==> config.mk <==
export PLATFORM = ihp-sg13g2
export DESIGN_NAME = imem_loader
export DESIGN_NICKNAME = d
export VERILOG_FILES = /design/src/rtl/imem_loader.sv
export SDC_FILE = /design/constraint.sdc
export NUM_CORES = 1
export LEC_CHECK = 0
export ABC_AREA = 1
export BUFFER_PORTS_ARGS = -buffer_cell sg13g2_buf_4
export CAP_MARGIN = 20
export CORE_UTILIZATION = 35
export CTS_BUF_LIST = sg13g2_buf_4
export CTS_CLUSTER_SIZE = 5
export DETAILED_ROUTE_END_ITERATION = 8
export PLACE_DENSITY_LB_ADDON = 0.3
export SETUP_SLACK_MARGIN = 0.4
export SLEW_MARGIN = 20
export SYNTH_ARGS = -nofsm -noshare
export SYNTH_HDL_FRONTEND = slang
export SYNTH_SLANG_ARGS = --single-unit
export TNS_END_PERCENT = 10
==> constraint.sdc <==
create_clock -name clk_i -period 1.4 [get_ports clk_i]
set_clock_uncertainty 0.1 [all_clocks]
set_input_delay 0.28 -clock clk_i [delete_from_list [all_inputs] [get_ports clk_i]]
set_output_delay 0.28 -clock clk_i [all_outputs]
set_load 0.05 [all_outputs]
==> src/rtl/imem_loader.sv <==
`default_nettype none
// ============================================================================
// Module   : imem_loader
// Brief    : Byte-stream instruction-memory loader. Assembles big-endian
//            32-bit words, writes consecutive addresses and holds the core
//            in reset until the whole program image has been written.
// Revision : 1.0 - initial release
// ============================================================================
module imem_loader #(
    parameter int ADDR_W = 6
) (
    input  logic              clk_i,
    input  logic              rst_i,
    input  logic              start_i,
    input  logic [ADDR_W:0]   len_i,
    input  logic              byte_valid_i,
    input  logic [7:0]        byte_i8,
    output logic              byte_ready_o,
    output logic              imem_we_o,
    output logic [ADDR_W-1:0] imem_waddr_o,
    output logic [31:0]       imem_wdata_o32,
    output logic              cpu_rst_o,
    output logic              busy_o,
    output logic              done_o
);

    localparam logic [1:0] c_IDLE  = 2'd0;
    localparam logic [1:0] c_RECV  = 2'd1;
    localparam logic [1:0] c_WRITE = 2'd2;
    localparam logic [1:0] c_DONE  = 2'd3;

    localparam logic [ADDR_W:0] c_MAX_LEN = {1'b1, {ADDR_W{1'b0}}};

    logic [1:0]      r_state;
    logic [ADDR_W:0] r_len;
    logic [ADDR_W:0] r_wcnt;
    logic [1:0]      r_bcnt;
    logic [31:0]     r_word;
    logic            r_cpu_rst;

    logic [ADDR_W:0] w_len_clamped;
    logic [ADDR_W:0] w_wcnt_inc;

    // Lengths beyond the memory depth are clamped so addresses never wrap.
    assign w_len_clamped = (len_i > c_MAX_LEN) ? c_MAX_LEN : len_i;
    assign w_wcnt_inc    = r_wcnt + 1'b1;

    always_ff @(posedge clk_i) begin
        if (rst_i) begin
            r_state   <= c_IDLE;
            r_len     <= '0;
            r_wcnt    <= '0;
            r_bcnt    <= '0;
            r_word    <= '0;
            r_cpu_rst <= 1'b1;
        end else begin
            case (r_state)
                c_IDLE: begin
                    if (start_i) begin
                        r_len  <= w_len_clamped;
                        r_wcnt <= '0;
                        r_bcnt <= '0;
                        if (len_i == '0) begin
                            r_state   <= c_DONE;
                            r_cpu_rst <= 1'b0;
                        end else begin
                            r_state   <= c_RECV;
                            r_cpu_rst <= 1'b1;
                        end
                    end
                end
                c_RECV: begin
                    if (byte_valid_i) begin
                        r_word <= {r_word[23:0], byte_i8};
                        r_bcnt <= r_bcnt + 2'd1;
                        if (r_bcnt == 2'd3) begin
                            r_state <= c_WRITE;
                        end
                    end
                end
                c_WRITE: begin
                    r_wcnt <= w_wcnt_inc;
                    r_bcnt <= '0;
                    if (w_wcnt_inc == r_len) begin
                        r_state   <= c_DONE;
                        r_cpu_rst <= 1'b0;
                    end else begin
                        r_state <= c_RECV;
                    end
                end
                default: begin
                    r_state <= c_IDLE;
                end
            endcase
        end
    end

    // All outputs decode from registered state only; no input-to-output path.
    assign byte_ready_o   = (r_state == c_RECV);
    assign imem_we_o      = (r_state == c_WRITE);
    assign busy_o         = (r_state == c_RECV) || (r_state == c_WRITE);
    assign done_o         = (r_state == c_DONE);
    assign cpu_rst_o      = r_cpu_rst;
    assign imem_waddr_o   = r_wcnt[ADDR_W-1:0];
    assign imem_wdata_o32 = r_word;

endmodule
`default_nettype wire

== Word-level counts from Yosys, hierarchy flattened ==
Cells that the tools add are included.

* Add/sub/neg operators: 2
* Order comparisons: 1
* Equality and inequality tests: 9
* Mux-type cells: 16
* Reductions and logical operators: 11

{| class="wikitable"
|+ Operators with widths
! kind !! number
|-
| 2-bit 2-to-1 mux || 7
|-
| 7-bit 2-to-1 mux || 2
|-
| 7-bit case mux with 2 select lines || 1
|-
| 2-bit case mux with 3 select lines || 2
|-
| 3-bit AND reduction || 3
|-
| 7-bit by 1-bit adder with 7-bit output (second input constant) || 1
|-
| 7-bit == test || 1
|-
| 7-bit > comparator (second input constant) || 1
|-
| 7-bit zero test || 1
|-
| 2-bit == test (second input constant) || 3
|-
| 2-bit AND reduction || 3
|-
| 2-bit by 1-bit inequality test with 1-bit output (second input constant) || 2
|-
| 2-bit inequality test (second input constant) || 2
|-
| 1-bit 2-to-1 mux || 3
|-
| 3-bit nonzero test || 1
|-
| 2-bit by 1-bit adder with 2-bit output (second input constant) || 1
|-
| 2-bit by 1-bit == test with 1-bit output (second input constant) || 1
|-
| 2-bit zero test || 1
|-
| 1-bit case mux with 2 select lines || 1
|-
| 2-bit nonzero test || 1
|-
| 1-bit logical OR || 1
|}

* Bits in registers: 51
* Input bits: 19
* Output and inout bits: 43
* Word-level logic and storage cells: 45

== Longest topological paths before layout ==
Gate-level depths: netlist of the first run.

* Word-level depth: 4
* Mapped depth: 13
* Gate-level depth less buffers: 13

== Least setup slack after synthesis of the first run ==
Ideal clock, no wire load.

* Kind: register to register
* From: reg r_state[0]
* To: reg r_word[10], in the netlist imem_wdata_o32[10]
* Library setup time: 124 ps
* Arrival: 1228 ps
* Required time: 1176 ps
* Path slack: -52 ps
* Stages on the path, launching flop included: 9
* Buffers on the path: 2
* Clock period less this slack: 1452 ps
* Cells stage by stage: dfrbpq_1 -> inv_1 -> nor2_1 -> inv_1 -> nor2_1 -> buf_2 -> buf_4 -> o21ai_1 -> a21oi_1

* Word-level cells in the longest chain between the ends: 2

{| class="wikitable"
|+ RTL lines
! what !! line !! RTL
|-
| from (decl) || 34 || <nowiki>logic [1:0] r_state;</nowiki>
|-
| from (signal assigned) || 50 || <nowiki>r_state <= c_IDLE;</nowiki>
|-
| from (signal assigned) || 64 || <nowiki>r_state <= c_DONE;</nowiki>
|-
| from (signal assigned) || 67 || <nowiki>r_state <= c_RECV;</nowiki>
|-
| 2-bit by 1-bit == test with 1-bit output || -- ||
|-
| via byte_ready_o || 18 || <nowiki>output logic byte_ready_o,</nowiki>
|-
| 2-bit AND reduction (no source line) || -- ||
|-
| to (signal assigned) || 74 || <nowiki>r_word <= {r_word[23:0], byte_i8};</nowiki>
|-
| to (decl) || 38 || <nowiki>logic [31:0] r_word;</nowiki>
|}

The timed path passes the listed nets, and every way through them passes these cells.
A chain may end at the register's enable or synchronous reset.

== Worst setup path in the final report of the first run ==
* From: reg r_wcnt[0]
* To: reg r_cpu_rst, in the netlist cpu_rst_o

* Word-level cells in the longest chain between the ends: 4

{| class="wikitable"
|+ RTL lines
! what !! line !! RTL
|-
| from (decl) || 36 || <nowiki>logic [ADDR_W:0] r_wcnt;</nowiki>
|-
| from (signal assigned) || 82 || <nowiki>r_wcnt <= w_wcnt_inc;</nowiki>
|-
| 7-bit by 1-bit adder with 7-bit output || 46 || <nowiki>assign w_wcnt_inc = r_wcnt + 1'b1;</nowiki>
|-
| 7-bit == test || 84 || <nowiki>if (w_wcnt_inc == r_len) begin</nowiki>
|-
| 2-bit by 1-bit inequality test with 1-bit output (no source line) || -- ||
|-
| 3-bit AND reduction (no source line) || -- ||
|-
| to (signal assigned) || 55 || <nowiki>r_cpu_rst <= 1'b1;</nowiki>
|-
| to (signal assigned) || 65 || <nowiki>r_cpu_rst <= 1'b0;</nowiki>
|-
| to (signal assigned) || 86 || <nowiki>r_cpu_rst <= 1'b0;</nowiki>
|-
| to (decl) || 39 || <nowiki>logic r_cpu_rst;</nowiki>
|}

Every way passes these cells.

==> metrics, run 1 <==
Die ar.=around 22000 um2; final hold vios=0; Leak=about 0.4 uW; per-cell routed wire length=about 20 um; cell taking the most area after synthesis=dfrbpq_1; Hold Crit Class=in2reg; xor and xnor area share after synthesis=under 10%; max-fanout violation count=0; family with the most delay on the worst path=simple AND/OR/NAND/NOR gates; initial drt markers=109; crit path max fanout=4; Int Power=2590 uW; vias post-DR=2194; Vias/cell=4.964; Arr. time, crit path=~1300 ps; Mapped Cells=~290; Max VDD drop=slightly below 5 mV; Final Power=approximately 3300 uW; Clock Tree Buf Depth=2; library cells used by synthesis=23; Clk network pwr share=17.1%; tapcell count=0; critical path class=reg2reg; hold slack=103.4 ps; Comb power frac=approximately 18%; synthesis-stage register bit count=between 50 and 60; Final #Nets=~460; Mapped Area=4414 um2; DP Cell Count=between 400 and 500; post-layout min period=around 1300 ps; pwr dens=around 530 nW/um2; top-area cell type share of the netlist area=56.60%; Initial Util=between 30% and 40%; largest cells by area after synthesis=dfrbpq_1, a21oi_1, o21ai_1, inv_1, nand2_1; DRT Wirelength=8954 um; CP bufs+invs=1; Worst-path clk slew=50 ps; CP Data Required Time=about 1400 ps; die height=147.3 um; post-synthesis mux area share=0%; Final Setup Violations=0; core footprint=12260 um2; area of the multi-input gates=~1600 um2; first-pass GRT wire length=between 10000 and 15000 um; sequential power share=64.8%; fin. max-slew vios=0; DRT Pass-1 Iters=4; critical path endpoint category=flip-flop; clock root cell=buf_4; CP peak stage delay=~220 ps; die width=approximately 150 um; pin count of the biggest net entering global routing=9; share of layout cells above drive strength 1=26.70%; slew margin rel.=just over 90%; post-route clock period utilization=approximately 90%; highest clock rate=roughly 780 MHz; sequential area share after synthesis=between 50% and 60%; simple-gate share of the synthesized area=roughly 15%; crit-path cells=nand2_2 -> nor2_2 -> nand3_1 -> buf_1 -> nand3_1 -> nand2_1 -> nand2_2 -> nor2_2 -> nand2_2 -> nand2_2 -> nand2_2 -> nand3_1; drt drc=0; Port Buf Inserts=just over 60; CTS Sinks=51; CTS tree=done; Post-Place Setup Slack=about 91 ps; grt ovf=0; Num CTS Buffers=9; post-synthesis compound-gate area fraction=17.71%; row cnt=29; Max stage delay cell, worst path=dfrbpq_2; Ant. Diodes=0; largest family of logic cells by synthesized area=compound AO/OA/AOI/OAI gates; Routed Antenna Nets=0; Hold-fix buffers, CTS=0; final cell count without fillers=442; storage element area=around 2500 um2; Switch Pwr=between 700 and 800 uW; gr usage total=5.722%; Final WS setup=about 120 ps; worst slew pin tran=210.2 ps; status=finished, final reports clean; RePlAce Congestion=0.5012; dpl hpwl=approximately 6700 um; startpoint types=flip-flop; maxcap violations=0; H-tree lvl count=3; unrepaired setup endpoints after global routing=yes; vias in the first global route=around 2300; Mean Syn Cell Area=roughly 15 um2; Synth-to-Final Area Change=41.72%; Skew-Pair Late Insertion Delay=roughly 230 ps; Ys Warns=1; switching share of power=22.11%; CP dominant cell by count=nand2_2; Fin Setup TNS=0 ps; FILL cells=approximately 750; initial antenna violation count=0; IO Pins=a little over 60
worst paths after layout:
path / from / endpoint / slack (ps) / cells past startpoint
hold reg to reg: imem_wdata_o32[15]$_SDFFE_PP0P_ / imem_wdata_o32[23]$_SDFFE_PP0P_ / 200 / 2
setup / recovery: r_wcnt[0]$_SDFFE_PP0P_ / cpu_rst_o$_SDFFE_PP1P_ / 120 / 12
setup reg to reg: r_wcnt[0]$_SDFFE_PP0P_ / cpu_rst_o$_SDFFE_PP1P_ / 120 / 12
hold / removal: byte_i8[2] / imem_wdata_o32[2]$_SDFFE_PP0P_ / 100 / 3
per-stage QoR:
stage	utilization (%)	area, um2
2_1_floorplan	-	4846
3_3_place_gp	46.65	5719
3_5_place_dp	46.65	5719
4_1_cts	49.45	6062
5_1_grt	51.03	6256
6_report	51.03	6256
what timing repair did:
action	CTS	global route
setup buffers	14	12
endpoints found under the setup margin	63	86
pin swaps	5	16
resized for setup	12	28
cell usage in the layout, fill, tap and decap left out, types with 2 or more instances in the layout:
cell | netlist | final
a21oi_1 | 44 | 42
a21oi_2 | 0 | 2
a22oi_1 | 6 | 6
buf_1 | 12 | 32
buf_2 | 4 | 10
buf_4 | 2 | 69
buf_8 | 0 | 6
dfrbpq_1 | 51 | 46
dfrbpq_2 | 0 | 5
inv_1 | 47 | 48
inv_2 | 1 | 5
nand2_1 | 29 | 21
nand2_2 | 2 | 10
nand2b_1 | 4 | 4
nand3_1 | 13 | 13
nor2_1 | 18 | 13
nor2_2 | 2 | 7
nor2b_1 | 2 | 2
nor3_1 | 5 | 4
o21ai_1 | 35 | 35
tiehi | 1 | 51
xnor2_1 | 4 | 4
routing by layer:
layer	wire, um	GRT usage [%]	up-vias
Metal1	-	-	1222
Metal5	0	0	-
Metal2	4928	14.69	932
Metal3	3786	8.878	40
Metal4	240	0	0
flip-flops by register name, indices dropped and copies added, names as in the netlist:
name,flops
cpu_rst_o,1
imem_wdata_o32,32
r_bcnt,2
r_len,7
r_state,2
r_wcnt,7
cells by family after synthesis:
group | after synthesis
other cells | 1
buf+inv | 66
xor+xnor | 4
flops | 51
compound gates | 85
simple gates | 79
Yosys cell counts (all sizes together):
library cell,number
nor2b,2
nor4,1
nand2b,5
nand3,13
tiehi,1
a22oi,6
or4,1
dfrbpq,51
a21oi,44
inv,48
nand2,31
nand4,1
buf,18
nor3,5
xnor2,4
nor2,20
o21ai,35
area by class of cell:
| cell class | count | share of cell area, % |
|---|---|---|
| Multi-Input combinational cell | 168 | 24.91 |
| Inverter | 48 | 4.408 |
| Clock inverter | 6 | 0.5220 |
| Sequential cell | 51 | 40.08 |
| Timing Repair Buffer | 109 | 22.07 |
| Clock buffer | 9 | 2.088 |
| Tie cell | 51 | 5.916 |
worst min-delay path: stages:
cell and delay (ps):
buf_4 60, inv_1 30, a21oi_1 50
power by group through the flow:
stage	clock [uW]	sequential (uW)	combinational, uW
floorplan	0	2300	214
global placement	0	2180	524
detailed placement	0	2180	530
CTS	604	2150	563
global route	658	2160	648
finish	570	2160	600
Note: power is estimated with default switching activity, not from simulation.
==> run 2, diff against run 1 <==
--- a/config.mk
+++ b/config.mk
@@ -8,6 +8,7 @@
 export ABC_AREA = 1
 export BUFFER_PORTS_ARGS = -buffer_cell sg13g2_buf_4
 export CAP_MARGIN = 20
+export CORE_MARGIN = 17
 export CORE_UTILIZATION = 35
 export CTS_BUF_LIST = sg13g2_buf_4
 export CTS_CLUSTER_SIZE = 5
==> run 2 against run 1 <==
  * Final cell count down 0.68%
  * Setup slack worse by 22 ps
  * Fmax decreased by 1.7%
  * Combinational power down 1%
  * Non-clock buffer count fell by 3
  * Critical path depth stayed put
  * Critical endpoint unchanged
  * Largest power group unchanged
==> metrics, run 2 (synthesis gave the netlist of run 1 again) <==
status=finished, final reports clean; slew margin rel.=92.51% (+0.89 points); Worst Reg-to-Reg Cells=12 (unchanged); Worst-path clk slew=50 ps (about the same); Arr. time, crit path=1320 ps (+20 ps); row cnt=29 (unchanged); initial drt markers=140 (+28%); max FFs per register=32 (unchanged); tapcell count=0 (unchanged); H-tree lvl count=3 (unchanged); clock root cell=buf_4; Initial Util=36.01% (unchanged); Worst R2R Setup Slack=100 ps (-20 ps); Final #Nets=454 (-0.66%); Metal3 wire length=3736 um (-1.3%); dpl hpwl=6602 um (-1.7%); Skew-Pair Late Insertion Delay=230 ps (about the same); Hold Crit Class=in2reg; critical path endpoint category=flip-flop; post-layout min period=1305 ps (+22.28 ps); Synth-to-Final Area Change=41.84% (about the same); die width=146.3 um (-0.68%); drt drc=0 (unchanged); Leak=0.4118 uW (+2.0%); pin count of the biggest net entering global routing=9 (unchanged); Hold-fix buffers, CTS=0 (unchanged); worst slew pin tran=187.8 ps (-22.40 ps); final hold vios=0 (unchanged); final core utilization=51.07% (about the same); CP Data Required Time=1420 ps (about the same); Num CTS Buffers=9 (unchanged); max-fanout violation count=0 (unchanged); Hold Path Stages=3 (unchanged); Die ar.=21410 um2 (-1.4%); grt ovf=0 (unchanged); most common cell after layout, fill and taps aside=buf_4; Final Setup Violations=0 (unchanged); FF-to-FF End=cpu_rst_o$_SDFFE_PP1P_; fin. max-slew vios=0 (unchanged); highest clock rate=766.5 MHz (-1.7%); maxcap violations=0 (unchanged); Hold EP=imem_wdata_o32[1]$_SDFFE_PP0P_; core footprint=12260 um2 (unchanged); reg2reg start=r_wcnt[1]$_SDFFE_PP0P_; DRT Wirelength=8862 um (-1.0%); initial antenna violation count=0 (unchanged); Vias/cell=5.041 (+1.6%); share of layout cells above drive strength 1=25.74% (-0.96 points); crit path max fanout=5 (+1); Fin Setup TNS=0 ps (unchanged); Routed Antenna Nets=0 (unchanged); unrepaired setup endpoints after global routing=yes; most frequent cells in the layout=buf_4, tiehi, inv_1; pwr dens=531.0 nW/um2 (-0.11%); first-pass GRT wire length=14090 um (+0.72%); CTS Sinks=51 (unchanged); hold wc startpoint=byte_i8[1]; RePlAce Congestion=0.5166 (+3.1%); die height=146.3 um (-0.68%); DRT Pass-1 Iters=4 (unchanged); gr usage total=5.871% (+0.15 points); IO Pins=62 (unchanged); Ant. Diodes=0 (unchanged); Clock Tree Buf Depth=2 (unchanged); vias in the first global route=2257 (-0.62%); vias post-DR=2213 (+0.87%); critical path class=reg2reg; CTS tree=done; Port Buf Inserts=61 (unchanged); startpoint types=flip-flop; Max VDD drop=5.311 mV (+7.4%); post-route clock period utilization=93.19% (+1.6 points); Metal4 wire len=223 um (-7.1%); wl on Metal2=4899 um (-0.59%); per-cell routed wire length=20.19 um (-0.35%)
run 2: layout make-up:
class	count	area [um2]
Sequential cell	51	2508
Fill cell	724	5998
Timing Repair Buffer	106	1392
Clock buffer	9	130.6
Tie cell	51	370.1
Multi-Input combinational cell	168	1551
Clock inverter	6	32.66
Inverter	48	277.6
run 2: through the flow:
| step | power, uW | area [um2] | hold WS [ps] | setup WS, ps | cells |
|---|---|---|---|---|---|
| final | 3325 | 6261 | 105.8 | 95.33 | 439 |
| after global routing | 3469 | 6261 | 67.41 | 8.284 | 439 |
| after CTS | 3328 | 6127 | 94.03 | 141.7 | 433 |
| after detailed placement | 2712 | 5724 | 197.7 | 51.94 | 402 |
| after global placement | 2707 | 5724 | 180.3 | 121.3 | 402 |
| after floorplan | 2510 | 4846 | 167.1 | 212.1 | 336 |
run 2: how the worst max path moves through the flow:
stage,from,endpoint,slack [ps],depth (start not counted)
finish,r_wcnt[1]$_SDFFE_PP0P_,cpu_rst_o$_SDFFE_PP1P_,100,12
CTS,r_wcnt[0]$_SDFFE_PP0P_,cpu_rst_o$_SDFFE_PP1P_,140,13
global placement,r_wcnt[0]$_SDFFE_PP0P_,cpu_rst_o$_SDFFE_PP1P_,120,9
global route,r_wcnt[1]$_SDFFE_PP0P_,cpu_rst_o$_SDFFE_PP1P_,8,12
detailed placement,r_wcnt[0]$_SDFFE_PP0P_,cpu_rst_o$_SDFFE_PP1P_,50,8
floorplan,r_wcnt[0]$_SDFFE_PP0P_,cpu_rst_o$_SDFFE_PP1P_,210,9
run 2: worst max-delay path, cell delays in order (launching register included):
cell and delay [ps]:
dfrbpq_2 220, nand2_2 80, nor2_2 100, nand3_1 160, nand2_1 70, nand2b_1 80, nand2_1 70, nand2_2 50
nor2_2 60, nand2_2 90, nand2_2 40, nand2_1 40, nand3_1 40
run 2: per-layer routing:
metal / vias up / GRT usage [%] / part of all wire, %
Metal1: 1214 / - / -
Metal2: 936 / 15.30 / 55
Metal3: 61 / 8.950 / 42
Metal4: 2 / 0 / 2.5
Metal5: - / 0 / 0.034
run 2: repair_timing:
item / 4_1_cts / 5_1_grt
gates resized for setup: 21 / 17
pin swaps: 9 / 15
setup buffers: 16 / 6
setup endpoints to repair: 60 / 90
run 2: report_power, final:
group          switching, uW  total (uW)  internal (uW)
Clock                    328         578            250
Sequential              55.5        2150           2100
Combinational            354         592            238
==> run 3, diff against run 2 <==
==> constraint.sdc (replaced) <==
create_clock -name clk_i -period 1.5 [get_ports clk_i]
set_clock_uncertainty 0.1 [all_clocks]
set_input_delay 0.3 -clock clk_i [delete_from_list [all_inputs] [get_ports clk_i]]
set_output_delay 0.3 -clock clk_i [all_outputs]
set_load 0.05 [all_outputs]
==> run 3 against run 2 <==
  * Final cell count grew 1.4%
  * Fmax grew 1.9%
  * Critical path depth shrank 2
  * Sequential share of layout area grew 0.30 points
==> metrics, run 3 (synthesis gave the netlist of run 1 again) <==
Initial Util=36.01% (unchanged); Final #Nets=460 (+1.3%); Clk network pwr share=17.5% (about the same); Clock Tree Buf Depth=2 (unchanged); row cnt=29 (unchanged); worst setup path endpoint=r_state[1]$_SDFFE_PP0P_; Comb power frac=17.8% (about the same); Fin Setup TNS=0 ps (unchanged); Metal4 GRT Util=0.06457% (+0.065 points); CTS Sinks=51 (unchanged); Int Power=2408 uW (-6.9%); status=finished, final reports clean; maxcap violations=0 (unchanged); post-layout min period=1280 ps (-24.41 ps); Metal2 usage=14.68% (-0.62 points); startpoint types=flip-flop; Routed Antenna Nets=0 (unchanged); Vias/cell=5.061 (+0.39%); Worst-path clk slew=50 ps (about the same); gr usage total=5.717% (-0.15 points); CTS tree=done; share of layout cells above drive strength 1=23.60% (-2.1 points); DRT Pass-1 Iters=4 (unchanged); Final Setup Violations=0 (unchanged); core footprint=12260 um2 (unchanged); sequential power share=64.8% (about the same); DRT Wirelength=8829 um (-0.37%); Skew-Pair Late Insertion Delay=230 ps (about the same); vias in the first global route=2252 (-0.22%); Ant. Diodes=0 (unchanged); max FFs per register=32 (unchanged); die height=146.3 um (unchanged); Max VDD drop=8.472 mV (+60%); unrepaired setup endpoints after global routing=yes; GR Util Metal3=8.836% (-0.11 points); fin. max-slew vios=0 (unchanged); Worst R2R Setup Slack=220 ps (+120 ps); final core utilization=50.69% (-0.38 points); initial antenna violation count=0 (unchanged); critical path class=reg2reg; die width=146.3 um (unchanged); crit path max fanout=4 (-1); Hold Crit Class=in2reg; IO Pins=62 (unchanged); Final Power=3102 uW (-6.7%); tapcell count=0 (unchanged); Leak=0.4130 uW (+0.30%); clock root cell=buf_4; Arr. time, crit path=1300 ps (-20 ps); vias post-DR=2252 (+1.8%); Num CTS Buffers=9 (unchanged); worst slew pin tran=336.9 ps (+149.2 ps); most frequent cells in the layout=buf_4, tiehi, inv_1; switching share of power=22.35% (+0.19 points); slew margin rel.=86.56% (-5.9 points); pin count of the biggest net entering global routing=9 (unchanged); most common cell after layout, fill and taps aside=buf_4; Die ar.=21410 um2 (unchanged); per-cell routed wire length=19.84 um (-1.7%); CP Data Required Time=1520 ps (+100 ps); FILL cells=714 (-1.4%); pwr dens=499.2 nW/um2 (-6.0%); final hold vios=0 (unchanged); CP startpoint=r_wcnt[0]$_SDFFE_PP0P_; Switch Pwr=693.2 uW (-5.9%); RePlAce Congestion=0.5184 (+0.35%); dpl hpwl=6434 um (-2.5%); max-fanout violation count=0 (unchanged); post-route clock period utilization=85.35% (-7.8 points); hold wc startpoint=rst_i; Worst Reg-to-Reg Cells=10 (-2); drt drc=0 (unchanged); highest clock rate=781.1 MHz (+1.9%); first-pass GRT wire length=13820 um (-1.9%); hold slack=99.36 ps (-6.478 ps); FF-to-FF End=r_state[1]$_SDFFE_PP0P_; initial drt markers=99 (-29%); GR peak layer=Metal2; grt ovf=0 (unchanged); Synth-to-Final Area Change=40.77%; H-tree lvl count=3 (unchanged); Port Buf Inserts=61 (unchanged); reg2reg start=r_wcnt[0]$_SDFFE_PP0P_; critical path endpoint category=flip-flop
run 3: cell types whose count changed in the layout (fill, tap and decap cells not counted), moves of 2 or more:
| cell | previous run | this run |
|---|---|---|
| buf_1 | 32 | 42 |
| nand2_1 | 20 | 26 |
| nand2_2 | 11 | 5 |
| buf_8 | 9 | 6 |
| a21oi_1 | 44 | 42 |
| a21oi_2 | 0 | 2 |
| buf_2 | 5 | 3 |
| buf_4 | 68 | 70 |
run 3: cell type report:
type / count / area [um2] / share of cell area, %
clock buffers: 9 / 130.6 / 2.102
clock inverters: 6 / 32.66 / 0.5255
multi-input cells: 168 / 1540 / 24.79
repair buffers: 112 / 1359 / 21.87
tie cells: 51 / 370.1 / 5.956
flip-flops and latches: 51 / 2508 / 40.35
inverters: 48 / 274.0 / 4.409
run 3: how the worst min path moves through the flow:
| stage | endpoint | slack [ps] | depth (start not counted) |
|---|---|---|---|
| final | r_state[0]$_SDFFE_PP0P_ | 100 | 2 |
| after global placement | r_bcnt[1]$_SDFFE_PP0P_ | 180 | 2 |
| after detailed placement | r_bcnt[1]$_SDFFE_PP0P_ | 180 | 2 |
| after global routing | r_state[0]$_SDFFE_PP0P_ | 70 | 2 |
| after floorplan | r_bcnt[1]$_SDFFE_PP0P_ | 170 | 2 |
| after CTS | r_state[0]$_SDFFE_PP0P_ | 90 | 2 |
run 3: critical path: stages, from the launching register on:
cell	delay, ps
dfrbpq_2	220
nand2_2	90
nor2_2	100
nand4_1	140
buf_1	120
nand2_2	40
xnor2_1	80
nor2_2	70
nand2_2	60
buf_2	90
a21oi_2	50
run 3: timing repair:
| action | in CTS | in global routing |
|---|---|---|
| setup buffers | 23 | 6 |
| pin swaps | 5 | 7 |
| endpoints found under the hold margin | 0 | 0 |
| endpoints found under the setup margin | 47 | 49 |
| resized for setup | 12 | 12 |
| hold buffers | 0 | 0 |
run 3: power groups by stage:
stage | combinational (uW) | sequential [uW] | clock [uW]
2_1_floorplan | 200 | 2140 | 0
3_3_place_gp | 487 | 2040 | 0
3_5_place_dp | 491 | 2040 | 0
4_1_cts | 528 | 2010 | 567
5_1_grt | 591 | 2020 | 630
6_report | 551 | 2010 | 542
run 3: per-stage QoR:
stage	instance area, um2	worst slack (ps)	std cells
2_1_floorplan	4846	312.1	336
3_3_place_gp	5717	218.9	401
3_5_place_dp	5717	181.4	401
4_1_cts	6116	260.6	439
5_1_grt	6214	106.4	445
6_report	6214	219.7	445
run 3: layer usage:
| layer | part of all wire, % | routed length, um | vias to the layer above |
|---|---|---|---|
| Metal5 | 0 | 0 | - |
| Metal4 | 3.1 | 277 | 0 |
| Metal3 | 43 | 3765 | 58 |
| Metal2 | 54 | 4786 | 962 |
| Metal1 | - | - | 1232 |
